### src/rtl/vram_arbiter.sv
// Arbitrates bg/obj/cpu fetch ports onto one VRAM BRAM (priority obj > bg > cpu); uncontested response READ_LATENCY+2 edges after capture.
// Backpressure: one outstanding request per port, busy_out high from capture until the response pulse; valid is ignored while busy.
module vram_arbiter #(
    parameter int READ_LATENCY = 1
) (
    input  logic        clk_in,
    input  logic        rst_in,
    input  logic [1:0]  ppu_mode_in,
    input  logic [15:0] bg_addr_in,
    input  logic        bg_valid_in,
    output logic [7:0]  bg_data_out,
    output logic        bg_data_valid_out,
    output logic        bg_busy_out,
    input  logic [15:0] obj_addr_in,
    input  logic        obj_valid_in,
    output logic [7:0]  obj_data_out,
    output logic        obj_data_valid_out,
    output logic        obj_busy_out,
    input  logic [15:0] cpu_addr_in,
    input  logic        cpu_valid_in,
    input  logic        cpu_we_in,
    input  logic [7:0]  cpu_wdata_in,
    output logic [7:0]  cpu_data_out,
    output logic        cpu_data_valid_out,
    output logic        cpu_busy_out,
    output logic [12:0] vram_addr_out,
    output logic        vram_en_out,
    output logic        vram_we_out,
    output logic [7:0]  vram_wdata_out,
    input  logic [7:0]  vram_rdata_in
);
    localparam int RL = READ_LATENCY;
    localparam logic [1:0] ID_BG  = 2'd0;
    localparam logic [1:0] ID_OBJ = 2'd1;
    localparam logic [1:0] ID_CPU = 2'd2;

    logic [2:0]        pend_q, pend_d, oor_q, oor_d, busy_q, busy_d;
    logic [2:0]        dvld_q, dvld_d, byp_q, byp_d;
    logic [2:0][12:0]  addr_q, addr_d;
    logic [2:0][7:0]   data_q, data_d, byp_dat_q, byp_dat_d;
    logic              cpu_we_q, cpu_we_d;
    logic [7:0]        cpu_wdata_q, cpu_wdata_d;
    logic [RL:0]       tag_vld_q, tag_vld_d, tag_we_q, tag_we_d;
    logic [RL:0][1:0]  tag_id_q, tag_id_d;
    logic              vram_en_q, vram_en_d, vram_we_q, vram_we_d;
    logic [12:0]       vram_addr_q, vram_addr_d;
    logic [7:0]        vram_wdata_q, vram_wdata_d;
    logic [2:0]        req_vld;
    logic [2:0][15:0]  req_addr;
    logic              grant;
    logic [1:0]        gnt_id;

    assign req_vld  = {cpu_valid_in, obj_valid_in, bg_valid_in};
    assign req_addr = {cpu_addr_in, obj_addr_in, bg_addr_in};

    always_comb begin
        pend_d       = pend_q;
        oor_d        = oor_q;
        busy_d       = busy_q;
        addr_d       = addr_q;
        data_d       = data_q;
        dvld_d       = '0;
        byp_d        = '0;
        byp_dat_d    = byp_dat_q;
        cpu_we_d     = cpu_we_q;
        cpu_wdata_d  = cpu_wdata_q;
        tag_vld_d    = {tag_vld_q[RL-1:0], 1'b0};
        tag_we_d     = {tag_we_q[RL-1:0], 1'b0};
        tag_id_d     = {tag_id_q[RL-1:0], 2'b00};
        vram_en_d    = 1'b0;
        vram_we_d    = 1'b0;
        vram_addr_d  = '0;
        vram_wdata_d = '0;
        grant        = 1'b0;
        gnt_id       = ID_BG;

        if (tag_vld_q[RL]) begin
            dvld_d[tag_id_q[RL]] = 1'b1;
            busy_d[tag_id_q[RL]] = 1'b0;
            data_d[tag_id_q[RL]] = tag_we_q[RL] ? 8'h00 : vram_rdata_in;
        end

        // Bypassed responses (out-of-range or blocked CPU) land one edge after resolution.
        for (int r = 0; r < 3; r++) begin
            if (byp_q[r]) begin
                dvld_d[r] = 1'b1;
                busy_d[r] = 1'b0;
                data_d[r] = byp_dat_q[r];
            end
            if (pend_q[r] && oor_q[r]) begin
                pend_d[r]    = 1'b0;
                byp_d[r]     = 1'b1;
                byp_dat_d[r] = 8'hFF;
            end
        end

        if (pend_q[ID_OBJ] && !oor_q[ID_OBJ]) begin
            grant  = 1'b1;
            gnt_id = ID_OBJ;
        end else if (pend_q[ID_BG] && !oor_q[ID_BG]) begin
            grant  = 1'b1;
            gnt_id = ID_BG;
        end else if (pend_q[ID_CPU] && !oor_q[ID_CPU]) begin
            pend_d[ID_CPU] = 1'b0;
            if (ppu_mode_in == 2'd3) begin
                byp_d[ID_CPU]     = 1'b1;
                byp_dat_d[ID_CPU] = cpu_we_q ? 8'h00 : 8'hFF;
            end else begin
                grant  = 1'b1;
                gnt_id = ID_CPU;
            end
        end

        if (grant) begin
            pend_d[gnt_id] = 1'b0;
            vram_en_d      = 1'b1;
            vram_addr_d    = addr_q[gnt_id];
            vram_we_d      = (gnt_id == ID_CPU) && cpu_we_q;
            vram_wdata_d   = vram_we_d ? cpu_wdata_q : 8'h00;
            tag_vld_d[0]   = 1'b1;
            tag_id_d[0]    = gnt_id;
            tag_we_d[0]    = vram_we_d;
        end

        for (int r = 0; r < 3; r++) begin
            if (req_vld[r] && !busy_q[r]) begin
                pend_d[r] = 1'b1;
                busy_d[r] = 1'b1;
                addr_d[r] = req_addr[r][12:0];
                oor_d[r]  = (req_addr[r][15:13] != 3'b100);
            end
        end
        if (cpu_valid_in && !busy_q[ID_CPU]) begin
            cpu_we_d    = cpu_we_in;
            cpu_wdata_d = cpu_wdata_in;
        end
    end

    always_ff @(posedge clk_in or posedge rst_in) begin
        if (rst_in) begin
            pend_q       <= '0;
            oor_q        <= '0;
            busy_q       <= '0;
            addr_q       <= '0;
            data_q       <= '0;
            dvld_q       <= '0;
            byp_q        <= '0;
            byp_dat_q    <= '0;
            cpu_we_q     <= 1'b0;
            cpu_wdata_q  <= '0;
            tag_vld_q    <= '0;
            tag_we_q     <= '0;
            tag_id_q     <= '0;
            vram_en_q    <= 1'b0;
            vram_we_q    <= 1'b0;
            vram_addr_q  <= '0;
            vram_wdata_q <= '0;
        end else begin
            pend_q       <= pend_d;
            oor_q        <= oor_d;
            busy_q       <= busy_d;
            addr_q       <= addr_d;
            data_q       <= data_d;
            dvld_q       <= dvld_d;
            byp_q        <= byp_d;
            byp_dat_q    <= byp_dat_d;
            cpu_we_q     <= cpu_we_d;
            cpu_wdata_q  <= cpu_wdata_d;
            tag_vld_q    <= tag_vld_d;
            tag_we_q     <= tag_we_d;
            tag_id_q     <= tag_id_d;
            vram_en_q    <= vram_en_d;
            vram_we_q    <= vram_we_d;
            vram_addr_q  <= vram_addr_d;
            vram_wdata_q <= vram_wdata_d;
        end
    end

    assign bg_data_out        = data_q[ID_BG];
    assign bg_data_valid_out  = dvld_q[ID_BG];
    assign bg_busy_out        = busy_q[ID_BG];
    assign obj_data_out       = data_q[ID_OBJ];
    assign obj_data_valid_out = dvld_q[ID_OBJ];
    assign obj_busy_out       = busy_q[ID_OBJ];
    assign cpu_data_out       = data_q[ID_CPU];
    assign cpu_data_valid_out = dvld_q[ID_CPU];
    assign cpu_busy_out       = busy_q[ID_CPU];
    assign vram_addr_out      = vram_addr_q;
    assign vram_en_out        = vram_en_q;
    assign vram_we_out        = vram_we_q;
    assign vram_wdata_out     = vram_wdata_q;
endmodule

### config.mk
export PLATFORM = ihp-sg13g2
export DESIGN_NAME = vram_arbiter
export DESIGN_NICKNAME = d
export VERILOG_FILES = /design/src/rtl/vram_arbiter.sv
export SDC_FILE = /design/constraint.sdc
export NUM_CORES = 1
export LEC_CHECK = 0
export BUFFER_PORTS_ARGS = -buffer_cell sg13g2_buf_2
export CAP_MARGIN = 20
export CORE_MARGIN = 22
export CORE_UTILIZATION = 30
export CTS_CLUSTER_DIAMETER = 30
export DETAILED_ROUTE_END_ITERATION = 7
export SLEW_MARGIN = 30
export SYNTH_ARGS = -nofsm -noshare
export SYNTH_HDL_FRONTEND = slang
export SYNTH_SLANG_ARGS = --single-unit
### constraint.sdc
create_clock -name clk_in -period 5.5 [get_ports clk_in]
set_input_delay 0.275 -clock clk_in [delete_from_list [all_inputs] [get_ports clk_in]]
set_output_delay 0.275 -clock clk_in [all_outputs]
set_load 0.02 [all_outputs]
==> results.txt, run 1 <==
Status: finished with violations
Failing checks: max-fanout violations
Layout cell share with drive strength beyond 1: 28.80%
Max rail drop VDD: 2891 uV
CP Max Fanout: 8
GPL Wtd Cong: 0.5549
Headroom to the max-slew limit: 83.85%
Part of the cycle the worst path needs: 29.23%
Area grow syn2layout: 28.28%
Power per cell area: 291.6 nW/um^2
Worst R2R End: addr_q[31]
Nets: 690
Commonest non-fill, non-tap cell in the layout: dfrbpq_1
Most frequent cells in the layout: dfrbpq_1 (126), buf_2 (124), mux2_1 (51)
Net Count, Synth: 496
Global route total overflow: 0
Setup violations, final: 0
DR vias/cell: 6.095
CP Launch Type: input port
First-pass GRT wire length: 29970 um
Min Tclk post-route: 1608 ps
Crit path cell chain: buf_2 > inv_1 > buf_1 > buf_1 > buf_1 > buf_1 > buf_1 > buf_1
Num CTS Buffers: 49
Post-CTS Setup Inserts: 0
Clk root buf: buf_8
Clk slew on worst S/H paths: 20 ps
CTS Hold Buffers Added: 0
H-Tree Depth: 5
Synth cell types: 29
Fin cells: 618
Cell count after synthesis: 424
Core footprint: 30800 um^2
Fill count: 1893
Post-DRT Antenna Nets: 0
Worst-margin pin slew: 405.0 ps
Iteration count of the initial detailed-routing pass: 4
Critical Path RT: 5680 ps
Largest net degree at the start of global routing: 17
Largest stage delay, worst path: 250 ps
All-Layer GR Usage: 5.548%
Lkg Pwr: 1250 nW
Synth Cell Area: 9469 um^2
Die X: 221.7 um
Tap cells: 0
Initial Utilization: 30.75%
Critical Path AT: 1790 ps
Max clock buf depth: 3
Post-synthesis sequential area ratio: 65.19%
RSZ-0062 raised after global routing: no
TritonCTS clock tree: built
R2R setup slack: 4240 ps
Setup TNS: 0 ps
DR DRC count: 0
Syn avg cell area: 22.33 um^2
Post-CTS resize count: 0
Sink Count: 126
Row count: 46
I/O Buffers: 124
Min-delay worst type: in -> reg
Cells on worst reg2reg path: 4
DR iter-0 viols: 132
Total power draw: 0.003542 W
Worst Path Class, Setup: in -> async
Slowest cell on crit path: buf_1
Worst Skew: 10.24 ps
DIE HEIGHT: 221.7 um
Crit-path most repeated cell: buf_1
Synth warn: 1
Initial antenna violation count: 0
Synth Flop Type: dfrbpq_1
Die area: 49140 um^2
Dpl cells: 567
Peak Freq: 0.6220 GHz
Final WL: 20150 um
Diode count: 0
Crit path launch: rst_in
Worst hold slack: 67.82 ps
Reg2Reg Launch Point: busy_q[2]
Hold Vio Cnt, Final: 0
# IOs: 125
Number of global-route vias before repair: 4066
Crit. End Element: asynchronous set/reset pin
Worst skew pair latency: 370 ps
Post-DP HPWL: 15850 um
Crit path to: obj_data_out[7]
Detailed-route wire length per cell: 32.61 um
Synth Register Bits: 126
Max-fanout violation count: 1
Pins over their slew limit: 0
Maxcap violations: 0
Via count: 3767
## final cells by class
class                           instances  area [um^2]  area share [%]
Timing Repair Buffer                  173         1481           12.19
Sequential cell                       126         6173           50.81
Multi-Input combinational cell        238         2816           23.18
Clock buffer                           49         1504           12.38
Clock inverter                          2        10.89         0.08962
Inverter                               30        163.3           1.344
## worst min-delay path by stage
stage,startpoint,to,cells past startpoint
5_1_grt,obj_addr_in[8],addr_q[21],3
2_1_floorplan,tag_id_d[2],tag_id_q[2],0
3_3_place_gp,tag_id_d[3],tag_id_q[3],0
6_report,obj_addr_in[9],addr_q[22],3
3_5_place_dp,tag_id_d[3],tag_id_q[3],0
4_1_cts,obj_addr_in[7],addr_q[20],3
## synth_stat cells, drive strengths merged (8+ instances only)
master  instances  area [um^2]
mux2           51        925.3
o21ai          17        154.2
nor2           19        137.9
nor2b          17        165.1
buf            30        317.5
nand2          15        112.5
dfrbpq        126         6173
nand4          14        152.4
nor4            9        108.9
nand3b         11        139.7
a22oi          21        227.8
a221oi          8        116.1
nand2b          8        72.58
inv            30        163.3
and4            8        116.1
a21oi          25        226.8
## per-layer routing
layer | routed length, um | track usage, % | share of wire, % | vias up
Metal2 | 10560 | 13.36 | 52 | 1740
Metal5 | 9 | 0 | 0.045 | -
Metal3 | 9425 | 9.267 | 47 | 34
Metal4 | 160 | 0 | 0.79 | 4
Metal1 | - | - | - | 1989
## report_power, final
| part | total, W | switching, W | internal, W |
|---|---|---|---|
| clock network | 0.00120 | 0.000339 | 0.000861 |
| registers | 0.00178 | 0.000115 | 0.00167 |
| logic | 0.000556 | 0.000285 | 0.000270 |
## worst max-delay path, delay by kind of cell
kind	cells	cell delay (ps)
buffers and inverters	8	1510
## flip-flops by register name, summed over array words and instances, names as in the netlist
register        count
byp_dat_q          10
pend_q              3
cpu_data_out        8
cpu_we_q            1
tag_id_q            2
busy_q              3
oor_q               3
tag_vld_q           2
vram_addr_out      13
obj_data_out        8
cpu_wdata_q         8
vram_wdata_out      8
dvld_q              3
tag_id_d            2
byp_q               3
tag_we_q            2
bg_data_out         8
addr_q             39
## through the flow
step | instance area, um^2 | worst slack, ps | util, %
2_1_floorplan | 9469 | 2862 | -
3_3_place_gp | 10630 | 3550 | 34.52
6_report | 12150 | 3892 | 39.44
5_1_grt | 12150 | 3751 | 39.44
4_1_cts | 12150 | 3877 | 39.44
3_5_place_dp | 10630 | 3489 | 34.52
## cells by family (layout without fill, tap and decap cells)
| family | count (synthesis) | count (layout) | synth area share (%) |
|---|---|---|---|
| flip-flops | 126 | 126 | 65.19 |
| AO/OA/AOI/OAI | 74 | 74 | 8.059 |
| buffers and inverters | 60 | 254 | 5.078 |
| multiplexers | 51 | 51 | 9.773 |
| AND/OR/NAND/NOR | 113 | 113 | 11.90 |
(Power assumes the default switching activity.)
==> inputs of run 2 (changes only) <==
==> constraint.sdc (replaced) <==
create_clock -name clk_in -period 1.6 [get_ports clk_in]
set_input_delay 0.08 -clock clk_in [delete_from_list [all_inputs] [get_ports clk_in]]
set_output_delay 0.08 -clock clk_in [all_outputs]
set_load 0.02 [all_outputs]
==> run 2 against run 1 <==
Critical endpoint is now oor_q[2]. Die area is the same. Via count increased by 8.9%. Sequential cell count stayed put. Hold slack lost 52 ps. The flow still finishes with violations (max-fanout violations). Largest power group unchanged. Critical path type is now reg -> reg. Sequential share of layout area is 3.8 points lower. Total power rose to 3.5 times the previous value. Register-to-register slack lost 3900 ps. Design area rose by 8.0%. Sequential power rose to 3.4 times the previous value. Routed wire length is 6.7% higher. Clock-buffer cell count stayed put.
==> results.txt, run 2 (same netlist as run 1, synthesis figures left out) <==
Status: finished with violations
Failing checks: max-fanout violations
Post-DP HPWL: 16480 um (+4.0%)
Reg2Reg Launch Point: busy_q[2]
CP Launch Type: register
CP top delay family: buffers and inverters
All-Layer GR Usage: 5.871% (+0.32 points)
Total power draw: 0.01229 W (+250%)
Number of buffers and inverters on the critical path: 2 (-6)
DR iter-0 viols: 166 (+26%)
Hold Vio Cnt, Final: 0 (unchanged)
# IOs: 125 (unchanged)
Global route total overflow: 0 (unchanged)
Iteration count of the initial detailed-routing pass: 4 (unchanged)
Clk root buf: buf_8
Sw frac: 20.97% (+0.077 points)
Headroom to the max-slew limit: 84.00% (+0.15 points)
DR vias/cell: 6.022 (-1.2%)
Initial antenna violation count: 0 (unchanged)
DIE HEIGHT: 221.7 um (unchanged)
Setup violations, final: 0 (unchanged)
Diode count: 0 (unchanged)
Tap cells: 0 (unchanged)
Num CTS Buffers: 49 (unchanged)
Metal4 WL: 379 um (+140%)
Crit path cell chain: nor2b_1 > buf_1 > o21ai_1 > dlygate4sd3_1 > o21ai_1
Metal3 WL: 9271 um (-1.6%)
Die area: 49140 um^2 (unchanged)
Final WL: 21500 um (+6.7%)
Number of global-route vias before repair: 4396 (+8.1%)
Layout cell share with drive strength beyond 1: 27.02% (-1.8 points)
Via count: 4101 (+8.9%)
Worst Skew: 5.605 ps (-4.638 ps)
Largest stage delay, worst path: 400 ps (+150 ps)
Min Tclk post-route: 1302 ps
Switching power: 0.002578 W (+250%)
Min-delay worst type: in -> reg
Max clock buf depth: 3 (unchanged)
Power per cell area: 936.7 nW/um^2 (+220%)
I/O Buffers: 124 (unchanged)
Dpl cells: 574 (+1.2%)
Maxcap violations: 0 (unchanged)
Critical Path RT: 1830 ps (-3850 ps)
Max FFs per register: 39 (unchanged)
Sink Count: 126 (unchanged)
Area grow syn2layout: 38.59%
DR DRC count: 0 (unchanged)
Int Pwr: 0.009715 W (+250%)
Commonest non-fill, non-tap cell in the layout: buf_2
Post-CTS Setup Inserts: 0 (unchanged)
Max rail drop VDD: 11210 uV (+290%)
CP Max Fanout: 7 (-1)
Metal2 wire length: 11850 um (+12%)
Row count: 46 (unchanged)
Most frequent cells in the layout: buf_2 (129), dfrbpq_1 (126), dlygate4sd3_1 (56)
R2R setup slack: 300 ps (-3940 ps)
Peak Freq: 0.7679 GHz
Initial Utilization: 30.75% (unchanged)
CTS Hold Buffers Added: 56 (+56)
Lkg Pwr: 1221 nW (-2.3%)
Critical Path AT: 1540 ps (-250 ps)
Worst-margin pin slew: 401.2 ps (-3.830 ps)
Worst skew pair latency: 360 ps (about the same)
Hold path cells: 4 (+1)
Crit-path most repeated cell: o21ai_1
Nets: 753 (+9.1%)
Max-fanout violation count: 1 (unchanged)
Post-DRT Antenna Nets: 0 (unchanged)
H-Tree Depth: 5 (unchanged)
Die X: 221.7 um (unchanged)
Part of the cycle the worst path needs: 81.39%
Slowest cell on crit path: dlygate4sd3_1
TritonCTS clock tree: built
Worst hold slack: 15.67 ps (-52.15 ps)
GPL Wtd Cong: 0.5520 (-0.52%)
Fin cells: 681 (+10%)
RSZ-0062 raised after global routing: no
Detailed-route wire length per cell: 31.57 um (-3.2%)
Seq pwr share: 49.9% (-0.5 points)
Gate power share: 16.6% (+0.9 points)
Largest net degree at the start of global routing: 17 (unchanged)
Min-Delay Endpoint: obj_data_out[3]
Worst hold start: vram_rdata_in[3]
Worst Path Class, Setup: reg -> reg
Core footprint: 30800 um^2 (unchanged)
Reg with most FFs: addr_q
Clk slew on worst S/H paths: 20 ps (about the same)
Pins over their slew limit: 0 (unchanged)
Cells on worst reg2reg path: 5 (+1)
First-pass GRT wire length: 31850 um (+6.3%)
Clk network pwr share: 33.5% (-0.4 points)
Setup TNS: 0 ps (unchanged)
Post-CTS resize count: 0 (unchanged)
Worst R2R End: oor_q[2]
Crit. End Element: register
## run 2: cell types whose count changed in the layout (fill, tap and decap cells not counted)
cell,before,now
dlygate4sd3_1,0,56
inv_2,0,1
buf_2,124,129
buf_1,49,51
inv_1,32,31
## run 2: routing by layer
layer,share of wire [%],GRT usage (%),up-vias
Metal1,-,-,2118
Metal3,43,9.309,66
Metal4,1.8,0.1183,2
Metal5,0.0047,0,-
Metal2,55,14.66,1915
## run 2: worst max-delay path by stage
stage	start	endpoint	slack, ps	cells after the start
final	busy_q[2]	oor_q[2]	300	5
after global routing	busy_q[2]	oor_q[2]	180	5
after CTS	busy_q[2]	oor_q[2]	280	5
after detailed placement	pend_q[1]	vram_addr_out[9]	480	6
after global placement	busy_q[0]	addr_q[10]	550	3
after floorplan	rst_in	addr_q[0]	210	1
## run 2: area by class of cell
type | count | area (um^2)
fill | 1790 | 17670
sequential | 126 | 6173
multi-input combinational | 238 | 2816
timing repair buffer | 236 | 2455
clock buffer | 49 | 1504
inverter | 30 | 165.1
clock inverter | 2 | 10.89
## run 2: tightest hold or removal path: stages
cell and delay [ps]:
buf_2 60, nor2b_1 90, nand3b_1 60, a22oi_1 50
## run 2: power groups by stage
stage	clock network, W	logic, W	registers [W]
3_3_place_gp	0	0.00190	0.00615
2_1_floorplan	0	0.00114	0.00623
6_report	0.00412	0.00204	0.00613
3_5_place_dp	0	0.00196	0.00616
5_1_grt	0.00433	0.00223	0.00622
4_1_cts	0.00417	0.00206	0.00614
## run 2: stage by stage
step           utilization [%]  cell area (um^2)  setup slack, ps
6_report                 42.61             13120            297.8
5_1_grt                  42.61             13120            177.0
4_1_cts                  42.61             13120            281.3
3_5_place_dp             34.72             10690            483.8
3_3_place_gp             34.72             10690            547.1
2_1_floorplan                -              9471            208.1
==> inputs of run 3 (changes only) <==
==> constraint.sdc (replaced) <==
create_clock -name clk_in -period 1.3 [get_ports clk_in]
set_input_delay 0.065 -clock clk_in [delete_from_list [all_inputs] [get_ports clk_in]]
set_output_delay 0.065 -clock clk_in [all_outputs]
set_load 0.02 [all_outputs]
==> run 3 against run 2 <==
The run still ends with max-fanout violations unresolved. Die area did not move. Sequential power rose by 24%. Routed wire length fell by 0.27%. Register-to-register slack got worse by 240 ps. Largest cell class unchanged. Maximum frequency rose by 5.0%. Non-clock buffer count rose by 15. Combinational power rose by 22%. Core utilization rose by 0.61 points. Clock-buffer cell count did not move.
==> results.txt, run 3 (same netlist as run 1, synthesis figures left out) <==
CP top delay family: buffers and inverters
Detailed-route wire length per cell: 30.80 um (-2.4%)
Metal3 WL: 9336 um (+0.70%)
Worst-margin pin slew: 391.4 ps (-9.777 ps)
CP Max Fanout: 8 (+1)
Pins over their slew limit: 0 (unchanged)
RSZ-0062 raised after global routing: no
Initial antenna violation count: 0 (unchanged)
Tap cells: 0 (unchanged)
Crit path cell chain: nand4_1 > dlygate4sd3_1 > nor4_2 > buf_2 > a21oi_1
First-pass GRT wire length: 32170 um (+1.0%)
Headroom to the max-slew limit: 84.39% (+0.39 points)
Min Tclk post-route: 1240 ps (-62.38 ps)
Dpl cells: 580 (+1.0%)
Final WL: 21440 um (-0.27%)
Post-DRT Antenna Nets: 0 (unchanged)
Via count: 4060 (-1.0%)
Core footprint: 30800 um^2 (unchanged)
Lkg Pwr: 1216 nW (-0.41%)
Peak Freq: 0.8066 GHz (+5.0%)
Global route total overflow: 0 (unchanged)
Failing checks: max-fanout violations
GPL Wtd Cong: 0.5418 (-1.8%)
Max FFs per register: 39 (unchanged)
Die area: 49140 um^2 (unchanged)
Status: finished with violations
Worst Path Class, Setup: reg -> reg
Die X: 221.7 um (unchanged)
Number of global-route vias before repair: 4425 (+0.66%)
Setup TNS: 0 ps (unchanged)
All-Layer GR Usage: 5.912% (+0.042 points)
Power per cell area: 1138 nW/um^2 (+21%)
Reg with most FFs: addr_q
Clk slew on worst S/H paths: 20 ps (about the same)
Largest net degree at the start of global routing: 17 (unchanged)
Layout cell share with drive strength beyond 1: 26.58% (-0.44 points)
Max rail drop VDD: 10840 uV (-3.3%)
Max clock buf depth: 3 (unchanged)
# IOs: 125 (unchanged)
CP Launch Type: register
Critical Path AT: 1470 ps (-70 ps)
Min-delay worst type: in -> reg
Worst skew pair latency: 360 ps (about the same)
Iteration count of the initial detailed-routing pass: 4 (unchanged)
I/O Buffers: 124 (unchanged)
Nets: 768 (+2.0%)
Commonest non-fill, non-tap cell in the layout: buf_2
Most frequent cells in the layout: buf_2 (129), dfrbpq_1 (125), dlygate4sd3_1 (64)
Sink Count: 126 (unchanged)
Row count: 46 (unchanged)
Fill count: 1753 (-2.1%)
TritonCTS clock tree: built
DR iter-0 viols: 199 (+20%)
Area grow syn2layout: 40.56%
Setup violations, final: 0 (unchanged)
Metal4 WL: 452 um (+19%)
DR vias/cell: 5.833 (-3.1%)
Post-DP HPWL: 16130 um (-2.1%)
Hold Vio Cnt, Final: 0 (unchanged)
Diode count: 0 (unchanged)
Metal2 wire length: 11650 um (-1.7%)
H-Tree Depth: 5 (unchanged)
DIE HEIGHT: 221.7 um (unchanged)
Max-fanout violation count: 1 (unchanged)
DR DRC count: 0 (unchanged)
Crit. End Element: register
Part of the cycle the worst path needs: 95.37% (+14 points)
Num CTS Buffers: 49 (unchanged)
Critical Path RT: 1530 ps (-300 ps)
Worst Skew: 5.612 ps (+0.006710 ps)
Number of buffers and inverters on the critical path: 2 (unchanged)
Initial Utilization: 30.75% (unchanged)
Fin cells: 696 (+2.2%)
Maxcap violations: 0 (unchanged)
Clk root buf: buf_8
Largest stage delay, worst path: 430 ps (+30 ps)
Slowest cell on crit path: dlygate4sd3_1
[run 3: layer usage]
metal	GRT usage, %	vias up
Metal1	-	2149
Metal2	14.54	1830
Metal3	9.521	79
Metal4	0.1638	2
Metal5	0	-
[run 3: what timing repair did]
action / 4_1_cts / 5_1_grt
hold endpoints to repair: 63 / 0
setup buffers: 0 / 1
resized for setup: 0 / 1
endpoints found under the setup margin: 0 / 8
hold buffers: 64 / 0
[run 3: per-stage QoR]
step                      total power, W  worst slack [ps]  util, %  hold slack (ps)  cell area (um^2)
after floorplan                 0.009058             466.3        -            160.6              9475
final                            0.01514             60.20    43.22            21.24             13310
after detailed placement         0.01000             228.5    34.87            192.1             10740
after CTS                        0.01525             41.55    43.18            8.199             13300
after global placement          0.009923             276.6    34.87            184.3             10740
after global routing             0.01577             17.83    43.22            35.86             13310
[run 3: final timing paths]
check / startpoint / end / slack [ps] / cells after the start
worst max-delay path: pend_q[2] / byp_dat_q[17] / 60 / 5
worst min-delay path: vram_rdata_in[2] / obj_data_out[2] / 20 / 4
worst max register to register: pend_q[2] / byp_dat_q[17] / 60 / 5
worst min register to register: tag_id_d[2] / tag_id_q[2] / 200 / 0
max in group asynchronous: rst_in / dvld_q[2] / 870 / 4
min in group asynchronous: rst_in / vram_addr_out[12] / 60 / 3
[run 3: layout make-up]
| cell class | count | area, um^2 | share of cell area [%] |
|---|---|---|---|
| clock inverters | 2 | 10.89 | 0.08179 |
| inverters | 30 | 168.7 | 1.268 |
| flip-flops and latches | 126 | 6174 | 46.39 |
| multi-input cells | 238 | 2816 | 21.16 |
| clock buffers | 49 | 1504 | 11.30 |
| repair buffers | 251 | 2636 | 19.81 |
[run 3: tightest hold or removal path: stages]
cell,delay [ps]
buf_2,60
nor2b_1,100
nand3b_1,70
a22oi_1,50
[run 3: power by group]
part	internal [W]	switching [W]
registers	0.00707	0.000512
logic	0.00126	0.00122
clock network	0.00364	0.00143
